This run uses the IHP SG13G2 PDK with a modified .lib file. The gates' delay, capacitance and power values were changed, so the results differ from those of the original IHP SG13G2. The other PDK files (.lef, .gds, wire RC) are unchanged.

===== src/rtl/button_ctrl_pkg.sv =====
// Shared mode encoding for the button controller channels.
// Latency: n/a (types and constants only).
// Backpressure: n/a.
package button_ctrl_pkg;

  typedef logic [1:0] mode_t;

  localparam mode_t MODE_LEVEL  = 2'd0;
  localparam mode_t MODE_TOGGLE = 2'd1;
  localparam mode_t MODE_PULSE  = 2'd2;
  localparam mode_t MODE_LATCH  = 2'd3;

endpackage


===== src/rtl/button_channel.sv =====
// One button: 2-flop synchroniser, debounce filter, press-edge detect, mode output.
// Latency: raw change to o_pressed/o_out = 2 + DEBOUNCE_CYCLES clock edges.
// Backpressure: none; outputs are free-running registered levels/pulses.
module button_channel
  import button_ctrl_pkg::*;
#(
  parameter int DEBOUNCE_CYCLES = 16,
  parameter bit ACTIVE_LOW      = 1'b1
) (
  input  logic  i_clk,
  input  logic  i_rst_n,
  input  logic  i_button,
  input  mode_t i_mode,
  input  logic  i_clear,
  output logic  o_pressed,
  output logic  o_press_edge,
  output logic  o_out
);

  localparam int               CNT_W    = $clog2(DEBOUNCE_CYCLES + 1);
  localparam logic [CNT_W-1:0] CNT_LAST = CNT_W'(DEBOUNCE_CYCLES - 1);
  // Raw level seen while the button is not pressed.
  localparam logic             RELEASED = ACTIVE_LOW;

  logic             r_sync1;
  logic             r_sync2;
  logic [CNT_W-1:0] r_cnt;
  logic             r_pressed;
  logic             r_press_edge;
  logic             r_out;

  logic             w_p;
  logic [CNT_W-1:0] w_cnt_nxt;
  logic             w_pressed_nxt;
  logic             w_rise;
  logic             w_out_nxt;

  // Polarity-normalised synchronised level: 1 means pressed.
  assign w_p = ACTIVE_LOW ? ~r_sync2 : r_sync2;

  // Two-flop synchroniser; resets to the released level so reset never looks like a press.
  always_ff @(posedge i_clk or negedge i_rst_n) begin
    if (!i_rst_n) begin
      r_sync1 <= RELEASED;
      r_sync2 <= RELEASED;
    end else begin
      r_sync1 <= i_button;
      r_sync2 <= r_sync1;
    end
  end

  // Debounce: count consecutive disagreeing samples; accept on the DEBOUNCE_CYCLES-th one.
  always_comb begin
    w_cnt_nxt     = '0;
    w_pressed_nxt = r_pressed;
    if (w_p != r_pressed) begin
      if (r_cnt == CNT_LAST) begin
        w_pressed_nxt = w_p;
      end else begin
        w_cnt_nxt = r_cnt + 1'b1;
      end
    end
  end

  assign w_rise = w_pressed_nxt & ~r_pressed;

  // Mode-dependent next output; mode is live, so TOGGLE/LATCH just keep whatever Out holds.
  always_comb begin
    w_out_nxt = r_out;
    unique case (i_mode)
      MODE_LEVEL:  w_out_nxt = w_pressed_nxt;
      MODE_TOGGLE: begin
        if (w_rise) begin
          w_out_nxt = ~r_out;
        end else if (i_clear) begin
          w_out_nxt = 1'b0;
        end
      end
      MODE_PULSE:  w_out_nxt = w_rise;
      MODE_LATCH:  begin
        if (w_rise) begin
          w_out_nxt = 1'b1;
        end else if (i_clear) begin
          w_out_nxt = 1'b0;
        end
      end
      default:     w_out_nxt = r_out;
    endcase
  end

  // Debounce, edge and output state; async reset drops every partial count.
  always_ff @(posedge i_clk or negedge i_rst_n) begin
    if (!i_rst_n) begin
      r_cnt        <= '0;
      r_pressed    <= 1'b0;
      r_press_edge <= 1'b0;
      r_out        <= 1'b0;
    end else begin
      r_cnt        <= w_cnt_nxt;
      r_pressed    <= w_pressed_nxt;
      r_press_edge <= w_rise;
      r_out        <= w_out_nxt;
    end
  end

  assign o_pressed    = r_pressed;
  assign o_press_edge = r_press_edge;
  assign o_out        = r_out;

endmodule


===== src/rtl/button_ctrl.sv =====
// Multi-channel push-button front end: N_CH independent debounced channels with per-channel mode.
// Latency: raw change to outputs = 2 + DEBOUNCE_CYCLES clock edges per channel.
// Backpressure: none; channels never interact.
module button_ctrl
  import button_ctrl_pkg::*;
#(
  parameter int N_CH            = 3,
  parameter int DEBOUNCE_CYCLES = 16,
  parameter bit ACTIVE_LOW      = 1'b1
) (
  input  logic              i_clk,
  input  logic              i_rst_n,
  input  logic [N_CH-1:0]   i_button,
  input  logic [2*N_CH-1:0] i_mode,
  input  logic [N_CH-1:0]   i_clear,
  output logic [N_CH-1:0]   o_pressed,
  output logic [N_CH-1:0]   o_press_edge,
  output logic [N_CH-1:0]   o_out
);

  for (genvar gi = 0; gi < N_CH; gi++) begin : g_ch
    button_channel #(
      .DEBOUNCE_CYCLES(DEBOUNCE_CYCLES),
      .ACTIVE_LOW     (ACTIVE_LOW)
    ) u_ch (
      .i_clk       (i_clk),
      .i_rst_n     (i_rst_n),
      .i_button    (i_button[gi]),
      .i_mode      (i_mode[2*gi +: 2]),
      .i_clear     (i_clear[gi]),
      .o_pressed   (o_pressed[gi]),
      .o_press_edge(o_press_edge[gi]),
      .o_out       (o_out[gi])
    );
  end

endmodule


===== config.mk =====
export PLATFORM = ihp-sg13g2
export DESIGN_NAME = button_ctrl
export DESIGN_NICKNAME = d
export VERILOG_FILES = /design/src/rtl/button_ctrl_pkg.sv /design/src/rtl/button_channel.sv /design/src/rtl/button_ctrl.sv
export SDC_FILE = /design/constraint.sdc
export NUM_CORES = 1
export LEC_CHECK = 0
export BUFFER_PORTS_ARGS = -buffer_cell sg13g2_buf_4
export CORE_MARGIN = 22
export CORE_UTILIZATION = 49
export DETAILED_ROUTE_END_ITERATION = 10
export LIB_FILES = /design/modified/sg13g2_stdcell_typ_1p20V_25C.lib
export PLACE_DENSITY = 0.76
export SLEW_MARGIN = 25
export SYNTH_ARGS = -nofsm -noshare
export SYNTH_HDL_FRONTEND = slang
export SYNTH_SLANG_ARGS = --single-unit

===== constraint.sdc =====
create_clock -name i_clk -period 1 [get_ports i_clk]
set_input_delay 0.2 -clock i_clk [delete_from_list [all_inputs] [get_ports i_clk]]
set_output_delay 0.2 -clock i_clk [all_outputs]
set_load 0.005 [all_outputs]

===== ihp-sg13g2_excerpts/config.mk =====
# From ihp-sg13g2/config.mk (excerpt)
# The design's config.mk overrides what is set with ?=.
export DONT_USE_CELLS += \
sg13g2_lgcp_1 \
sg13g2_sighold \
sg13g2_slgcp_1 \
sg13g2_dfrbp_2
export IO_PLACER_V ?= Metal2
export IO_PLACER_H ?= Metal3
export CORE_MARGIN ?= 17.5
export PLACE_DENSITY ?= 0.65
export MIN_ROUTING_LAYER    ?= Metal2
export MAX_ROUTING_LAYER    ?= Metal5

===== ihp-sg13g2_excerpts/tech.lef =====
# From ihp-sg13g2/lef/sg13g2_tech.lef (excerpt)
LAYER Metal2
  TYPE ROUTING ;
  DIRECTION VERTICAL ;
  PITCH 0.48 ;
  WIDTH 0.20 ;
END Metal2
LAYER Metal3
  TYPE ROUTING ;
  DIRECTION HORIZONTAL ;
  PITCH 0.42 ;
  WIDTH 0.20 ;
END Metal3
LAYER Metal4
  TYPE ROUTING ;
  DIRECTION VERTICAL ;
  PITCH 0.48 ;
  WIDTH 0.20 ;
END Metal4
LAYER Metal5
  TYPE ROUTING ;
  DIRECTION HORIZONTAL ;
  PITCH 0.42 ;
  WIDTH 0.20 ;
END Metal5
# From ihp-sg13g2/lef/sg13g2_stdcell.lef (excerpt)
SITE CoreSite
  CLASS CORE ;
  SIZE 0.48 BY 3.78 ;
END CoreSite

===== ihp-sg13g2_excerpts/setRC.tcl =====
# From ihp-sg13g2/setRC.tcl (excerpt)
# kohm/um and pF/um, for estimates until the routed wires are extracted.
set_layer_rc -layer Metal2 -resistance 2.53519E-03 -capacitance 1.69121E-04
set_layer_rc -layer Metal3 -resistance 1.54329E-03 -capacitance 1.82832E-04
set_layer_rc -layer Metal4 -resistance 6.31424E-04 -capacitance 1.66454E-04
set_layer_rc -layer Metal5 -resistance 6.84051E-04 -capacitance 8.57431E-05
set_wire_rc -signal -resistance 2.07259E-03 -capacitance 1.73072E-04
set_wire_rc -clock -resistance 2.48603E-03 -capacitance 1.44812E-04

===== ihp-sg13g2_excerpts/modified/cells.lib =====
/* modified .lib: these are not the original PDK's values */
/* An excerpt, not the whole library; the values are the modified ones that the flow read. Cells:
   for some kinds of gate, the type with the most instances after synthesis of run 1. Some cells of
   the worst setup path after synthesis of run 1 are included. Some of that path's arcs have their
   delay table, with only the index points near the path's slews and loads. Of an arc's conditions,
   only those that set its delay on the path are kept. Further tables are examples, with their first
   few index points only. Other cells, attributes and tables are omitted. */
/* /design/modified/sg13g2_stdcell_typ_1p20V_25C.lib (modified) */
library (sg13g2_stdcell_typ_1p20V_25C) {
  delay_model : table_lookup;
  capacitive_load_unit (1,pf);
  leakage_power_unit : "1pW";
  time_unit : "1ns";
  voltage_unit : "1V";
  nom_voltage : 1.2;
  power_lut_template (POWER_7x7ds1) {
    variable_1 : input_transition_time;
    variable_2 : total_output_net_capacitance;
  }
  lu_table_template (TIMING_DELAY_7x7ds1) {
    variable_1 : input_net_transition;
    variable_2 : total_output_net_capacitance;
  }
  power_lut_template (passive_POWER_7x1ds1) {
    variable_1 : input_transition_time;
  }
  cell (sg13g2_a22oi_1) {
    area : 10.8486;
    cell_leakage_power : 209.686;
    pin (Y) {
      direction : "output";
      function : "!((A1*A2)+(B1*B2))";
      max_capacitance : 0.3;
      timing () {
        related_pin : "A1";
        timing_sense : negative_unate;
        timing_type : combinational;
        cell_rise (TIMING_DELAY_7x7ds1) {
          index_1 ("0.0186, 0.0966");
          index_2 ("0.001, 0.0234");
          values ( \
            "0.0448825, 0.154006", \
            "0.0680832, 0.18165" \
          );
        }
      }
    }
    pin (A1) {
      direction : "input";
      capacitance : 0.00325879;
    }
    pin (A2) {
      direction : "input";
      capacitance : 0.00325047;
    }
    pin (B1) {
      direction : "input";
      capacitance : 0.00318976;
    }
    pin (B2) {
      direction : "input";
      capacitance : 0.00316616;
    }
  }
  cell (sg13g2_and2_1) {
    area : 9.072;
    cell_leakage_power : 246.322;
    pin (X) {
      direction : "output";
      function : "(A*B)";
      max_capacitance : 0.3;
      timing () {
        related_pin : "A";
        timing_sense : positive_unate;
        timing_type : combinational;
        cell_rise (TIMING_DELAY_7x7ds1) {
          index_1 ("0.0186, 0.0966, 0.174");
          index_2 ("0.001, 0.0234");
          values ( \
            "0.0716013, 0.145889", \
            "0.106366, 0.181705", \
            "0.12918, 0.205411" \
          );
        }
      }
    }
    pin (A) {
      direction : "input";
      capacitance : 0.00246628;
    }
    pin (B) {
      direction : "input";
      capacitance : 0.00246004;
    }
  }
  cell (sg13g2_buf_1) {
    area : 7.2576;
    cell_leakage_power : 126.865;
    pin (X) {
      direction : "output";
      function : "A";
      max_capacitance : 0.3;
      timing () {
        related_pin : "A";
        timing_sense : positive_unate;
        timing_type : combinational;
        cell_rise (TIMING_DELAY_7x7ds1) {
          index_1 ("0.0186, 0.0966, 0.174");
          index_2 ("0.001, 0.0234, 0.039");
          values ( \
            "0.055168, 0.128, 0.176369", \
            "0.0921015, 0.165643, 0.214091", \
            "0.115205, 0.189565, 0.237921" \
          );
        }
      }
    }
    pin (A) {
      direction : "input";
      capacitance : 0.0028066;
    }
  }
  cell (sg13g2_dfrbpq_1) {
    area : 48.9888;
    cell_leakage_power : 1097.61;
    pin (Q) {
      direction : "output";
      function : "IQ";
      max_capacitance : 0.3;
      timing () {
        related_pin : "CLK";
        timing_sense : non_unate;
        timing_type : rising_edge;
        cell_rise (TIMING_DELAY_7x7ds1) {
          index_1 ("0.0186, 0.0966");
          index_2 ("0.001, 0.0234");
          values ( \
            "0.204769, 0.290238", \
            "0.253987, 0.34021" \
          );
        }
      }
    }
    pin (CLK) {
      direction : "input";
      capacitance : 0.00318513;
      internal_power () {
        rise_power (passive_POWER_7x1ds1) {
          index_1 ("0.0186, 0.0966");
          values ( \
            "0.0117096, 0.0113001" \
          );
        }
      }
    }
    pin (D) {
      direction : "input";
      capacitance : 0.00163256;
    }
    pin (RESET_B) {
      direction : "input";
      capacitance : 0.00584966;
    }
    ff (IQ,IQN) {
      clear : "RESET_B'";
      clocked_on : "CLK";
      next_state : "D";
    }
  }
  cell (sg13g2_inv_1) {
    area : 5.4432;
    cell_leakage_power : 132.937;
    pin (Y) {
      direction : "output";
      function : "!(A)";
      max_capacitance : 0.3;
      timing () {
        related_pin : "A";
        timing_sense : negative_unate;
        timing_type : combinational;
        cell_rise (TIMING_DELAY_7x7ds1) {
          index_1 ("0.0186, 0.0966");
          index_2 ("0.001, 0.0234");
          values ( \
            "0.0172743, 0.0713134", \
            "0.0334601, 0.106998" \
          );
        }
      }
    }
    pin (A) {
      direction : "input";
      capacitance : 0.00344094;
    }
  }
  cell (sg13g2_mux2_1) {
    area : 18.144;
    cell_leakage_power : 576.433;
    pin (X) {
      direction : "output";
      function : "(!S*A0)+(S*A1)";
      max_capacitance : 0.3;
    }
    pin (A0) {
      direction : "input";
      capacitance : 0.00264152;
    }
    pin (A1) {
      direction : "input";
      capacitance : 0.00274038;
    }
    pin (S) {
      direction : "input";
      capacitance : 0.00479779;
    }
  }
  cell (sg13g2_mux2_2) {
    area : 19.9584;
    pin (X) {
      direction : "output";
      function : "(!S*A0)+(S*A1)";
      max_capacitance : 0.6;
      timing () {
        related_pin : "S";
        timing_sense : negative_unate;
        timing_type : combinational;
        when : "(A0 * !A1)";
        cell_fall (TIMING_DELAY_7x7ds1) {
          index_1 ("0.0186, 0.0966");
          index_2 ("0.001, 0.0468");
          values ( \
            "0.175956, 0.262409", \
            "0.212649, 0.299379" \
          );
        }
      }
    }
    pin (A0) {
      direction : "input";
      capacitance : 0.00263348;
    }
    pin (A1) {
      direction : "input";
      capacitance : 0.00273151;
    }
    pin (S) {
      direction : "input";
      capacitance : 0.00479007;
    }
  }
  cell (sg13g2_nand2_1) {
    area : 7.2576;
    cell_leakage_power : 120.243;
    pin (Y) {
      direction : "output";
      function : "!(A*B)";
      max_capacitance : 0.3;
    }
    pin (A) {
      direction : "input";
      capacitance : 0.00320338;
    }
    pin (B) {
      direction : "input";
      capacitance : 0.00330571;
    }
  }
  cell (sg13g2_nand4_1) {
    area : 10.8864;
    pin (Y) {
      direction : "output";
      function : "!(A*B*C*D)";
      max_capacitance : 0.3;
      timing () {
        related_pin : "B";
        timing_sense : negative_unate;
        timing_type : combinational;
        cell_fall (TIMING_DELAY_7x7ds1) {
          index_1 ("0.0966, 0.174");
          index_2 ("0.001, 0.0234");
          values ( \
            "0.133033, 0.385278", \
            "0.158284, 0.426885" \
          );
        }
      }
    }
    pin (A) {
      direction : "input";
      capacitance : 0.00318684;
    }
    pin (B) {
      direction : "input";
      capacitance : 0.00334148;
    }
    pin (C) {
      direction : "input";
      capacitance : 0.00336227;
    }
    pin (D) {
      direction : "input";
      capacitance : 0.00332927;
    }
  }
  cell (sg13g2_nor2_1) {
    area : 7.2576;
    cell_leakage_power : 163.359;
    pin (Y) {
      direction : "output";
      function : "!(A+B)";
      max_capacitance : 0.3;
      internal_power () {
        related_pin : "B";
        rise_power (POWER_7x7ds1) {
          index_1 ("0.0186, 0.0966");
          index_2 ("0.001, 0.0234");
          values ( \
            "0.00199674, 0.00237021", \
            "0.00192217, 0.00214379" \
          );
        }
      }
    }
    pin (A) {
      direction : "input";
      capacitance : 0.00294946;
    }
    pin (B) {
      direction : "input";
      capacitance : 0.00283149;
    }
  }
  cell (sg13g2_nor2_2) {
    area : 10.8864;
    pin (Y) {
      direction : "output";
      function : "!(A+B)";
      max_capacitance : 0.3;
      timing () {
        related_pin : "B";
        timing_sense : negative_unate;
        timing_type : combinational;
        cell_rise (TIMING_DELAY_7x7ds1) {
          index_1 ("0.174, 0.3294");
          index_2 ("0.001, 0.0234");
          values ( \
            "0.0546885, 0.142219", \
            "0.0675773, 0.180397" \
          );
        }
      }
    }
    pin (A) {
      direction : "input";
      capacitance : 0.00562922;
    }
    pin (B) {
      direction : "input";
      capacitance : 0.00543619;
    }
  }
  cell (sg13g2_o21ai_1) {
    area : 9.072;
    cell_leakage_power : 143.103;
    pin (Y) {
      direction : "output";
      function : "!((A1+A2)*B1)";
      max_capacitance : 0.3;
      timing () {
        related_pin : "A1";
        timing_sense : negative_unate;
        timing_type : combinational;
        cell_rise (TIMING_DELAY_7x7ds1) {
          index_1 ("0.0186, 0.0966, 0.174");
          index_2 ("0.001, 0.0234, 0.039");
          values ( \
            "0.0995938, 0.333204, 0.493166", \
            "0.142069, 0.381488, 0.541871", \
            "0.169687, 0.42281, 0.583781" \
          );
        }
      }
    }
    pin (A1) {
      direction : "input";
      capacitance : 0.00330412;
    }
    pin (A2) {
      direction : "input";
      capacitance : 0.00327379;
    }
    pin (B1) {
      direction : "input";
      capacitance : 0.00314544;
    }
  }
  cell (sg13g2_or4_1) {
    area : 14.5152;
    cell_leakage_power : 196.092;
    pin (X) {
      direction : "output";
      function : "(A+B+C+D)";
      max_capacitance : 0.3;
      timing () {
        related_pin : "A";
        timing_sense : positive_unate;
        timing_type : combinational;
        cell_rise (TIMING_DELAY_7x7ds1) {
          index_1 ("0.0186, 0.0966, 0.174");
          index_2 ("0.001, 0.0234");
          values ( \
            "0.101325, 0.205787", \
            "0.165945, 0.270177", \
            "0.210598, 0.316683" \
          );
        }
      }
    }
    pin (A) {
      direction : "input";
      capacitance : 0.00295015;
    }
    pin (B) {
      direction : "input";
      capacitance : 0.00284675;
    }
    pin (C) {
      direction : "input";
      capacitance : 0.0028094;
    }
    pin (D) {
      direction : "input";
      capacitance : 0.00271581;
    }
  }
  cell (sg13g2_xnor2_1) {
    area : 14.5152;
    cell_leakage_power : 260.988;
    pin (Y) {
      direction : "output";
      function : "!(A^B)";
      max_capacitance : 0.3;
      timing () {
        related_pin : "A";
        timing_sense : non_unate;
        timing_type : combinational;
        cell_rise (TIMING_DELAY_7x7ds1) {
          index_1 ("0.0186, 0.0966, 0.174");
          index_2 ("0.001, 0.0234, 0.039");
          values ( \
            "0.0777864, 0.266573, 0.395176", \
            "0.117171, 0.312574, 0.441697", \
            "0.141637, 0.352305, 0.482543" \
          );
        }
      }
      internal_power () {
        related_pin : "B";
        rise_power (POWER_7x7ds1) {
          index_1 ("0.0186, 0.0966");
          index_2 ("0.001, 0.0234, 0.039");
          values ( \
            "0.00906831, 0.00903062, 0.00882489", \
            "0.00868392, 0.00886364, 0.00881996" \
          );
        }
      }
    }
    pin (A) {
      direction : "input";
      capacitance : 0.00511583;
    }
    pin (B) {
      direction : "input";
      capacitance : 0.00463036;
    }
  }
}

Results with the modified .lib:
* Word level (Yosys, flattened, before mapping)
Index checks and enable logic that the tools add are counted.
** Word-level totals
- Bits of input ports :: 14
- Bits in registers :: 30
- Output and inout port bits :: 9
- Logic and storage cells :: 75
** Operators by class
- Mux-type cells :: 24
- Reductions and logical operators :: 3
- Eq/ne operators :: 15
- Add/subtract/negate cells :: 3
- Bitwise logic cells :: 12
** Operators with widths (count)
- 5-bit two-way mux :: 6
- 5-bit by 1-bit adder with 5-bit output (second input constant) :: 3
- 5-bit by 4-bit == test with 1-bit output (second input constant) :: 3
- 1-bit two-way mux :: 15
- 2-bit == test (second input constant) :: 6
- 1-bit case mux with 4 select lines :: 3
- 1-bit NOT :: 9
- 2-bit by 1-bit == test with 1-bit output (second input constant) :: 3
- 2-bit zero test :: 3
- 1-bit bitwise AND :: 3
- 1-bit inequality test :: 3

* Logic depth before layout (Yosys ltp)
Gate-level depths: netlist of run 1.
- Depth in word-level cells :: 6
- Depth in mapped cells :: 4
- Depth with buffers taken out :: 4

* Modules after synthesis
Synthesis of run 1 repeated with hierarchy kept, for this count alone.
** Unflattened totals
- Cells, all modules :: 108
- Area, all modules :: 2247.9 um^2
** Modules (own cells, without submodules)
- button_channel :: sequential area each 489.9 um^2, times used 3, cells each 36, area an instance 749.3 um^2

* Worst setup path after synthesis of run 1
OpenSTA, ideal clock, no wires.
- Path type :: flip-flop to flip-flop
- Start :: reg g_ch[2].u_ch.r_cnt[0]
- End :: reg g_ch[2].u_ch.r_pressed
- Path buffers :: 0
- Period minus slack after synthesis :: 0.975 ns
- Cell stages (with the launch flop) :: 4
- Data arrival time :: 0.812 ns
- Setup time :: 0.163 ns
- Path slack :: 0.025 ns
- Data required time :: 0.837 ns
- Cells stage by stage :: dfrbpq_1 -> nand4_1 -> nor2_2 -> mux2_2
** On the way
- Word-level cells in the longest chain between the ends :: 3
** RTL lines
- start, declared :: line button_channel.sv:27 : logic [CNT_W-1:0] r_cnt;
- start signal, assigned :: line button_channel.sv:99 : r_cnt <= w_cnt_nxt;
- 5-bit by 4-bit == test with 1-bit output :: line button_channel.sv:57 : if (r_cnt == CNT_LAST) begin
- 1-bit two-way mux :: line button_channel.sv:57
- 1-bit two-way mux :: line button_channel.sv:56 : if (w_p != r_pressed) begin
- via g_ch[2].u_ch.w_pressed_nxt :: line button_channel.sv:34 : logic w_pressed_nxt;
- end signal, assigned :: line button_channel.sv:100 : r_pressed <= w_pressed_nxt;
- end, declared :: line button_channel.sv:28 : logic r_pressed;
The timed path passes the listed nets, and every way through them passes these cells.

* Final worst setup path of run 1
- Start :: reg g_ch[0].u_ch.r_sync2
- End :: reg g_ch[0].u_ch.r_out
** On the way
- Word-level cells in the longest chain between the ends :: 6
- Elaborated cells on any way between the ends :: 8
- Classes of those cells :: eq/ne: 1; mux: 5; bitwise: 2
** RTL lines
- start, declared :: line button_channel.sv:26 : logic r_sync2;
- start signal, assigned :: line button_channel.sv:48 : r_sync2 <= r_sync1;
- 1-bit NOT * :: line button_channel.sv:39 : assign w_p = ACTIVE_LOW ? ~r_sync2 : r_sync2;
- 1-bit two-way mux / 1-bit inequality test (equally long branches) :: line button_channel.sv:57, button_channel.sv:56
- 1-bit two-way mux * :: line button_channel.sv:56
- 1-bit bitwise AND :: line button_channel.sv:65 : assign w_rise = w_pressed_nxt & ~r_pressed;
- 1-bit two-way mux (on tied branches) :: line button_channel.sv:81, button_channel.sv:73
- 1-bit case mux with 4 select lines * :: line button_channel.sv:70 : unique case (i_mode)
- via g_ch[0].u_ch.w_out_nxt :: line button_channel.sv:36 : logic w_out_nxt;
- end signal, assigned :: line button_channel.sv:102 : r_out <= w_out_nxt;
- end, declared :: line button_channel.sv:30 : logic r_out;
The timed path passes the listed nets; every way through them passes the cells marked *.

* Cells and area after synthesis of run 1, for the excerpt's cell types
** Cells by type
- dfrbpq_1 :: count 30, area of all instances 1469.7 um^2
- nor2_1 :: count 18, area of all instances 130.6 um^2
- buf_1 :: count 9, area of all instances 65.3 um^2
- xnor2_1 :: count 6, area of all instances 87.1 um^2
- nand2_1 :: count 6, area of all instances 43.5 um^2
- inv_1 :: count 6, area of all instances 32.7 um^2
- or4_1 :: count 3, area of all instances 43.5 um^2
- nand4_1 :: count 3, area of all instances 32.7 um^2
- nor2_2 :: count 3, area of all instances 32.7 um^2
- a22oi_1 :: count 3, area of all instances 32.5 um^2
- and2_1 :: count 3, area of all instances 27.2 um^2
- o21ai_1 :: count 3, area of all instances 27.2 um^2
- mux2_1 :: count 2, area of all instances 36.3 um^2
- mux2_2 :: count 1, area of all instances 20.0 um^2
- other types (6) :: count 21, area of all instances 228.6 um^2
- all cells :: count 117, area of all instances 2309.6 um^2

* Slew, load and delay along the worst setup path after synthesis of run 1
OpenSTA, ideal clock, no wires.
** Start of the path
- Path type :: flip-flop to flip-flop
- Clock arrival at the launching flip-flop :: 0.0000 ns
** Arcs
- dfrbpq_1 :: timing arc CLK to Q, edges rise to rise, slew at the input 0.0000 ns, load capacitance 0.0179 pF, arc delay 0.2574 ns, output arrival 0.2574 ns
- nand4_1 :: timing arc B to Y, edges rise to fall, slew at the input 0.1075 ns, load capacitance 0.0104 pF, arc delay 0.2436 ns, output arrival 0.5010 ns
- nor2_2 :: timing arc B to Y, edges fall to rise, slew at the input 0.2131 ns, load capacitance 0.0116 pF, arc delay 0.1022 ns, output arrival 0.6032 ns
- mux2_2 :: timing arc S to X, edges rise to fall, slew at the input 0.0856 ns, load capacitance 0.0016 pF, arc delay 0.2087 ns, output arrival 0.8119 ns
** End of the path
- Data arrival time :: 0.8119 ns
- Data required time :: 0.8367 ns
- Path slack :: 0.0248 ns

Results with the modified .lib:
==> out/metrics.cfg, run 1 <==
[worst_setup_path]
worst-path-buf-inv = 1
critPathMaxFanout = 4
crit_arrival_ns = 1.10
setup.worst_path.class = reg2reg
cp_slowest_cell = or4_1
worstSetupEndpointType = register
cp_top_family = simple AND/OR/NAND/NOR gates
crit_chain = inv_1, or4_1, o21ai_1, a22oi_1
cpPeakStageDelay_ns = 0.31
required_ns = 1.11
worstSetupStartpointType = register

[sta]
setup_ws_ns = 0.0147
skew_ns = 0.00960
fin_crit_sh_pct = 98.5
min_period_ns = 0.985
fin_setup_tns_ns = 0
rsz0062_at_grt = true
fanout_violations = 0
timing.hold.ws_ns = 0.0497
clock.fmax_mhz = 1010
relSlewSlack_pct = 88.9
setup_viol = 0
slew_violations = 0
tightestPinTransition_ns = 0.279
hold_violations = 0

[finish]
multi_input_area_um2 = 749
syn2layout_area_growth_pct = 28.0
layout-drive-gt1-share_pct = 28.2
final_core_util_pct = 67.5
seq_area_um2 = 1490
antenna_cells = 0
nets = 188
nFillCells = 195

[global_route]
grt_max_degree = 9
grt-ovfl-total = 0
grt_pass1_vias = 981
grt_usage_pct = 4.12
antenna_found_initial = 0
grt_pass1_wl_mm = 5.52

[drt]
first_pass_iters = 4
routed_via_density = 5.56
drt-total-wl_mm = 3.58
wl_metal2_mm = 1.91
wl_metal4_um = 68
wl_per_cell_um = 20.6
drt_iter0_drc = 40
route.detailed.drc = 0
metal3_length_mm = 1.59
drtAntennaViolNets = 0
num_vias = 967

[floorplanning]
tap_cells = 0
rows = 17
fp.dieH_um = 113
die_w_um = 113
io_pins = 23
start_util_pct = 52.7
dieArea_um2 = 12700
coreArea_um2 = 4380

[synth]
synth_most_common_cell = dfrbpq_1
yosysWarnings = 1
syn_nets = 131
synthCells = 117
synth_top_area_share_pct = 63.6
yosysSeqAreaShare_pct = 63.6
avgSynthCellArea_um2 = 19.7
synth.largest_area_cell = dfrbpq_1
ys.flop_type = dfrbpq_1
synthesis.area_um2 = 2310
yosys_register_bits = 30
yosys-top-cells-count = dfrbpq_1, nor2_1, buf_1
synthTopCellsByArea = dfrbpq_1, nor2_1, xnor2_1
post_synth_num_cell_types = 20

[outcome]
status = finished, final reports clean

[power_and_ir_drop]
power_density_nw_per_um2 = 793
seq_power_share_pct = 75.4
p_leak_uw = 0.166
internal-power_uw = 1980
switching_share_pct = 15.3
p_comb_share_pct = 5.1
ir_worst_vdd_mv = 3.11
pwr-share-clk_pct = 19.6
netSwitchingPower_uw = 360

[placement]
port-buffer-count = 22
hpwl_mm = 2.59
dp_slack_ns = 0.0216
place_congestion = 0.486

[clocking]
numClockSinks = 30
cts-root-buf = buf_2
cts_made_buffers = 9
clk_path_buf_depth = 2
h-tree-depth = 3
cts.clk_slew.worst_paths_ns = 0.06
cts_tree = done
clkLatencyLatePin_ns = 0.27

[min_path]
holdCritPathClass = in2reg

[flow_run]
cap_violations = 0

## kinds of logic after synthesis
| group | Yosys count | share of synthesized area [%] |
|---|---|---|
| AO/OA/AOI/OAI | 9 | 3.77 |
| multiplexers | 3 | 2.44 |
| AND/OR/NAND/NOR | 48 | 18.4 |
| buffers and inverters | 15 | 4.24 |
| flip-flops | 30 | 63.6 |
| XOR/XNOR | 12 | 7.54 |
## path summary, 6_finish.rpt
check | slack [ns] | to | start | depth (start not counted)
max | 0.01 | g_ch[0].u_ch.o_out$_DFF_PN0_ | g_ch[0].u_ch.r_sync2$_DFF_PN1_ | 4
min | 0.05 | g_ch[2].u_ch.r_sync1$_DFF_PN1_ | i_button[2] | 2
max reg2reg | 0.01 | g_ch[0].u_ch.o_out$_DFF_PN0_ | g_ch[0].u_ch.r_sync2$_DFF_PN1_ | 4
min reg2reg | 0.26 | g_ch[0].u_ch.r_sync2$_DFF_PN1_ | g_ch[0].u_ch.r_sync1$_DFF_PN1_ | 0
max in group asynchronous | 0.47 | g_ch[1].u_ch.r_cnt[1]$_DFF_PN0_ | i_rst_n | 2
min in group asynchronous | 0.19 | g_ch[0].u_ch.r_cnt[1]$_DFF_PN0_ | i_rst_n | 1
## registers in the layout, indices dropped and copies added, names as in the netlist
signal	count
g_ch.u_ch.r_cnt	15
g_ch.u_ch.o_out	3
g_ch.u_ch.o_press_edge	3
g_ch.u_ch.o_pressed	3
g_ch.u_ch.r_sync1	3
g_ch.u_ch.r_sync2	3
## metrics by stage
| step | std cells | power (µW) | area [µm²] |
|---|---|---|---|
| after floorplan | 117 | 1830 | 2310 |
| after global placement | 153 | 1900 | 2730 |
| after detailed placement | 153 | 1900 | 2730 |
| after CTS | 164 | 2350 | 2830 |
| after global routing | 174 | 2420 | 2960 |
| final | 174 | 2340 | 2960 |
## power groups by stage
stage | clock network, µW | logic, µW | registers [µW]
finish | 459 | 119 | 1770
detailed placement | 0 | 112 | 1790
floorplan | 0 | 34.3 | 1800
global route | 526 | 132 | 1770
global placement | 0 | 109 | 1790
CTS | 480 | 113 | 1760
## cell usage in the layout (no fill, tap or decap), types with 4 or more instances in the layout
cell type	n
buf_1	29
dfrbpq_1	21
buf_4	21
nor2_1	18
buf_2	11
dfrbpq_2	9
inv_1	8
xnor2_1	6
xor2_1	6
nand2_1	4
## timing repair
item                                    in CTS  in global routing
gates resized for setup                      4                 11
hold buffers                                 0                  1
hold endpoints to repair                     0                  1
pin swaps                                    0                 11
setup buffers                                0                  9
gates cloned                                 0                  0
endpoints found under the setup margin       2                  9
## metal layers
metal	track usage, %	share of wire [%]	up-vias
Metal1	-	-	518
Metal2	9.57	54	437
Metal3	7.18	45	12
Metal4	0	1.9	0
Metal5	0	0	-
## layout make-up
| cell class | instances | share of cell area (%) |
|---|---|---|
| sequential | 30 | 50.2 |
| clock buffer | 9 | 2.76 |
| timing repair buffer | 55 | 20.2 |
| inverter | 6 | 1.10 |
| clock inverter | 2 | 0.368 |
| multi-input combinational | 72 | 25.3 |
No activity file was read; power rests on OpenSTA's default activity.
==> inputs of run 2 (changes only) <==
==> constraint.sdc (replaced) <==
create_clock -name i_clk -period 1 [get_ports i_clk]
set_input_delay 0.05 -clock i_clk [delete_from_list [all_inputs] [get_ports i_clk]]
set_output_delay 0.05 -clock i_clk [all_outputs]
set_load 0.005 [all_outputs]
Results with the modified .lib:
==> run 2 against run 1 <==
Net effect: the flow now finishes with violations (negative setup slack); utilization up 1.0 points; hold slack worse by 0.025 ns; clock power about the same; non-clock buffer count down 1; highest routed layer unchanged; register-to-register slack worse by 0.04 ns; setup slack worse by 0.039 ns; power up 0.88%; critical endpoint is now g_ch[1].u_ch.o_out$_DFF_PN0_.
==> out/metrics.cfg, run 2 (synthesis results as in run 1) <==
[global_route]
grt_max_degree = 9
grt_usage_pct = 4.39
antenna_found_initial = 0
grt_pass1_vias = 968
grt_pass1_wl_mm = 5.82
grt-ovfl-total = 0

[drt]
route.detailed.drc = 0
drt-total-wl_mm = 3.63
drtAntennaViolNets = 0
first_pass_iters = 4
num_vias = 949
drt_iter0_drc = 42
routed_via_density = 5.49
wl_per_cell_um = 21.0

[power_and_ir_drop]
switching_share_pct = 15.3
ir_worst_vdd_mv = 9.25
p_comb_share_pct = 5.6
pwr-share-clk_pct = 19.4
seq_power_share_pct = 75.0
power_density_nw_per_um2 = 788
internal-power_uw = 2000
p_leak_uw = 0.162
netSwitchingPower_uw = 363

[clocking]
clk_path_buf_depth = 2
clkLatencyLatePin_ns = 0.28
h-tree-depth = 3
cts-root-buf = buf_2
cts_tree = done
numClockSinks = 30
cts.clk_slew.worst_paths_ns = 0.06
cts_made_buffers = 9

[finish]
nFillCells = 202
final_common_cell = buf_4
antenna_cells = 0
largest_register = g_ch.u_ch.r_cnt
fin_cells = 173
final_cell_mix = buf_4, buf_1, nor2_1, dfrbpq_1, buf_2
layout-drive-gt1-share_pct = 32.4
largest_reg_flops = 15
nets = 187
syn2layout_area_growth_pct = 30.0

[sta]
min_period_ns = 1.02
fanout_violations = 0
relSlewSlack_pct = 89.7
setup_ws_ns = -0.0243
fin_crit_sh_pct = 102
tightestPinTransition_ns = 0.258
rsz0062_at_grt = true
setup_viol = 1
clock.fmax_mhz = 976
slew_violations = 0
timing.hold.ws_ns = 0.0247
skew_ns = 0.00984
hold_violations = 0

[placement]
dpl.cell_count = 149
port-buffer-count = 22
place_congestion = 0.481
dp_slack_ns = -0.0190
hpwl_mm = 2.74

[floorplanning]
dieArea_um2 = 12700
die_w_um = 113
tap_cells = 0
io_pins = 23
coreArea_um2 = 4380
start_util_pct = 52.7
rows = 17
fp.dieH_um = 113

[worst_setup_path]
cpPeakStageDelay_ns = 0.31
crit_arrival_ns = 1.14
setup.worst_path.class = reg2reg
reg2reg_from = g_ch[1].u_ch.r_sync2$_DFF_PN1_
worst-path-buf-inv = 1
ff2ff_path_depth = 4
worstSetupStartpointType = register
r2r-end = g_ch[1].u_ch.o_out$_DFF_PN0_
rrSetupSlack_ns = -0.02
crit_chain = inv_1, or4_1, o21ai_1, a22oi_1
cp_top_family = simple AND/OR/NAND/NOR gates
worstSetupEndpointType = register
critPathMaxFanout = 4
cp_slowest_cell = or4_1
required_ns = 1.11

[min_path]
hp-start = i_mode[1]
hold-path-cell-count = 4
holdCritPathClass = in2reg
min_to = g_ch[0].u_ch.o_out$_DFF_PN0_

[outcome]
status = complete, but fails checks
violations = negative setup slack

[flow_run]
cap_violations = 0

-- run 2: cell types whose count changed in the layout (fill, tap and decap cells not counted) --
cell           delta
buf_1             -9
buf_2             +3
buf_4             +1
buf_8             -2
dfrbpq_1          -4
dfrbpq_2          +4
dlygate4sd3_1     +6
nor4_1            -1
nor4_2            +1
-- run 2: metrics by stage --
stage / total power, µW / setup TNS [ns] / util, % / area, µm²
after floorplan: 1830 / 0 / - / 2310
after global placement: 1900 / 0 / 61.7 / 2700
after detailed placement: 1900 / -0.0190 / 61.7 / 2700
after CTS: 2360 / 0 / 65.8 / 2880
after global routing: 2430 / -0.277 / 68.6 / 3000
final: 2370 / -0.0243 / 68.6 / 3000
-- run 2: worst max path at each step --
stage | startpoint | end | slack (ns) | depth (start not counted)
6_report | g_ch[1].u_ch.r_sync2$_DFF_PN1_ | g_ch[1].u_ch.o_out$_DFF_PN0_ | -0.02 | 4
5_1_grt | g_ch[0].u_ch.r_cnt[3]$_DFF_PN0_ | g_ch[0].u_ch.o_out$_DFF_PN0_ | -0.07 | 4
4_1_cts | g_ch[1].u_ch.o_out$_DFF_PN0_ | g_ch[1].u_ch.o_out$_DFF_PN0_ | 0.002 | 4
3_5_place_dp | g_ch[1].u_ch.r_sync2$_DFF_PN1_ | g_ch[1].u_ch.o_out$_DFF_PN0_ | -0.02 | 4
3_3_place_gp | g_ch[0].u_ch.r_cnt[2]$_DFF_PN0_ | g_ch[0].u_ch.o_pressed$_DFF_PN0_ | 0.04 | 3
2_1_floorplan | g_ch[2].u_ch.r_cnt[0]$_DFF_PN0_ | g_ch[2].u_ch.o_pressed$_DFF_PN0_ | 0.02 | 3
-- run 2: worst reg2reg max path, delay by kind of cell (launching register included) --
| kind | cells | stage delay, ns |
|---|---|---|
| AOI/OAI and AO/OA | 2 | 0.22 |
| buffers and inverters | 1 | 0.05 |
| DFF | 1 | 0.28 |
| and+or+nand+nor | 1 | 0.31 |
-- run 2: routing by layer --
| metal | vias to the layer above | GRT usage (%) | wire (µm) |
|---|---|---|---|
| Metal3 | 2 | 6.69 | 1540 |
| Metal5 | - | 0 | 0 |
| Metal1 | 515 | - | - |
| Metal4 | 0 | 0 | 2 |
| Metal2 | 432 | 11.5 | 2090 |
-- run 2: area by class of cell --
cell class	instances	area (µm²)	area share, %
multi-input cells	72	760	25.3
repair buffers	54	624	20.8
inverters	6	32.7	1.09
clock inverters	2	10.9	0.363
clock buffers	9	81.6	2.72
flip-flops and latches	30	1490	49.7
-- run 2: power by group through the flow --
stage | clock, µW | combinational, µW | sequential, µW
after floorplan | 0 | 34.3 | 1800
after global placement | 0 | 105 | 1790
after detailed placement | 0 | 108 | 1790
after CTS | 470 | 121 | 1770
after global routing | 506 | 144 | 1770
final | 458 | 132 | 1770
-- run 2: timing repair --
item	CTS	global route
resized for setup	3	16
pin swaps	1	13
setup buffers	0	6
hold buffers	5	2
setup endpoints to repair	1	10
endpoints found under the hold margin	5	4
==> inputs of run 3 (changes only) <==
==> constraint.sdc (replaced) <==
create_clock -name i_clk -period 1 [get_ports i_clk]
set_input_delay 0.1 -clock i_clk [delete_from_list [all_inputs] [get_ports i_clk]]
set_output_delay 0.1 -clock i_clk [all_outputs]
set_load 0.005 [all_outputs]
Results with the modified .lib:
==> run 3 against run 2 <==
Net effect: the run now ends clean; die area unchanged; hold slack better by 0.029 ns; cell count shrank 2.9%; non-clock buffer count shrank 5; first-iteration DRC count is 4.8% lower; via count down 1.3%; clock power grew 1%; combinational power decreased by 8%; register-to-register slack improved by 0.03 ns; sequential power about the same; utilization is 1.9 points lower.
==> out/metrics.cfg, run 3 (synthesis results as in run 1) <==
[outcome]
status = finished, final reports clean

[finish]
syn2layout_area_growth_pct = 26.4
final_cell_mix = buf_4, nor2_1, dfrbpq_1, buf_1, buf_2
layout-drive-gt1-share_pct = 32.7
fin_cells = 168
final_area_um2 = 2920
largest_reg_flops = 15
seq_area_um2 = 1490
largest_register = g_ch.u_ch.r_cnt
antenna_cells = 0
nFillCells = 210
final_common_cell = buf_4
multi_input_area_um2 = 749
nets = 182

[power_and_ir_drop]
ir_worst_vdd_mv = 5.73
p_total_uw = 2360
power_density_nw_per_um2 = 807
p_leak_uw = 0.166

[sta]
min_period_ns = 0.995
skew_ns = 0.00879
timing.hold.ws_ns = 0.0533
fin_crit_sh_pct = 99.5
slew_violations = 0
rsz0062_at_grt = true
tightestPinTransition_ns = 0.228
hold_violations = 0
clock.fmax_mhz = 1010
relSlewSlack_pct = 90.9
fanout_violations = 0
setup_viol = 0

[drt]
drtAntennaViolNets = 0
num_vias = 937
first_pass_iters = 4
routed_via_density = 5.58
drt_iter0_drc = 40
route.detailed.drc = 0
wl_per_cell_um = 22.0
drt-total-wl_mm = 3.70

[clocking]
clk_path_buf_depth = 2
h-tree-depth = 3
cts.clk_slew.worst_paths_ns = 0.06
numClockSinks = 30
cts_tree = done
cts-root-buf = buf_2
clkLatencyLatePin_ns = 0.28
cts_made_buffers = 9

[worst_setup_path]
crit_chain = nand4_1, buf_1, buf_1, nor4_1
cp_slowest_cell = dfrbpq_1
cpPeakStageDelay_ns = 0.26
required_ns = 1.10
cp_common_cell = buf_1
worst-path-buf-inv = 2
cp_top_family = simple AND/OR/NAND/NOR gates
worstSetupEndpointType = register
critPathMaxFanout = 2
setup.worst_path.class = reg2reg
worstSetupStartpointType = register
crit_arrival_ns = 1.10

[placement]
place_congestion = 0.481
dpl.cell_count = 149
placed_area_um2 = 2710
port-buffer-count = 22
hpwl_mm = 2.80

[floorplanning]
tap_cells = 0
rows = 17
coreArea_um2 = 4380
fp.dieH_um = 113
dieArea_um2 = 12700
io_pins = 23
start_util_pct = 52.7
die_w_um = 113

[global_route]
antenna_found_initial = 0
grt_usage_pct = 4.44
grt-ovfl-total = 0
grt_pass1_vias = 981
grt_max_degree = 9
grt_pass1_wl_mm = 5.88

[min_path]
holdCritPathClass = in2reg

[flow_run]
cap_violations = 0

==> run 3: stage by stage <==
| step | setup slack, ns | utilization (%) | TNS, ns |
|---|---|---|---|
| finish | 0.00515 | 66.7 | 0 |
| global route | -0.0610 | 66.7 | -0.198 |
| CTS | 0.00318 | 65.0 | 0 |
| detailed placement | 0.0248 | 61.8 | 0 |
| global placement | 0.0388 | 61.8 | 0 |
| floorplan | 0.0248 | - | 0 |
==> run 3: cell type report <==
| cell class | instances | area share [%] |
|---|---|---|
| Clock buffer | 9 | 2.80 |
| Multi-Input combinational cell | 72 | 25.7 |
| Clock inverter | 2 | 0.373 |
| Sequential cell | 30 | 51.1 |
| Timing Repair Buffer | 49 | 19.0 |
| Inverter | 6 | 1.12 |
==> run 3: repair_timing <==
item | in CTS | in global routing
setup endpoints to repair | 0 | 13
setup buffers | 0 | 5
hold buffers | 3 | 0
resized for setup | 0 | 17
endpoints found under the hold margin | 3 | 0
==> run 3: worst paths after layout <==
path | depth (start not counted) | start | slack (ns) | to
worst min-delay path | 4 | i_clear[1] | 0.05 | g_ch[1].u_ch.o_out$_DFF_PN0_
max in group asynchronous | 2 | i_rst_n | 0.61 | g_ch[0].u_ch.r_sync2$_DFF_PN1_
worst min register to register | 0 | g_ch[2].u_ch.r_sync1$_DFF_PN1_ | 0.26 | g_ch[2].u_ch.r_sync2$_DFF_PN1_
worst max-delay path | 4 | g_ch[1].u_ch.r_cnt[0]$_DFF_PN0_ | 0.005 | g_ch[1].u_ch.o_press_edge$_DFF_PN0_
min in group asynchronous | 1 | i_rst_n | 0.06 | g_ch[2].u_ch.r_sync2$_DFF_PN1_
worst max register to register | 4 | g_ch[1].u_ch.r_cnt[0]$_DFF_PN0_ | 0.005 | g_ch[1].u_ch.o_press_edge$_DFF_PN0_
==> run 3: worst register-to-register path: stages (launching register included) <==
cell	delay (ns)
dfrbpq_1	0.26
nand4_1	0.25
buf_1	0.14
buf_1	0.08
nor4_1	0.09
==> run 3: power by group <==
group / total, µW / switching [µW] / internal, µW
combinational: 121 / 57.5 / 63.1
sequential: 1770 / 16.7 / 1760
clock: 464 / 292 / 172
total: 2360 / 367 / 1990
==> run 3: per-layer routing <==
layer	vias to the layer above	global-route usage, %	part of all wire [%]	wire length, µm
Metal1	506	-	-	-
Metal2	427	12.0	59	2190
Metal4	0	0.0769	0.41	15
Metal5	-	0	0	0
Metal3	4	6.46	40	1500
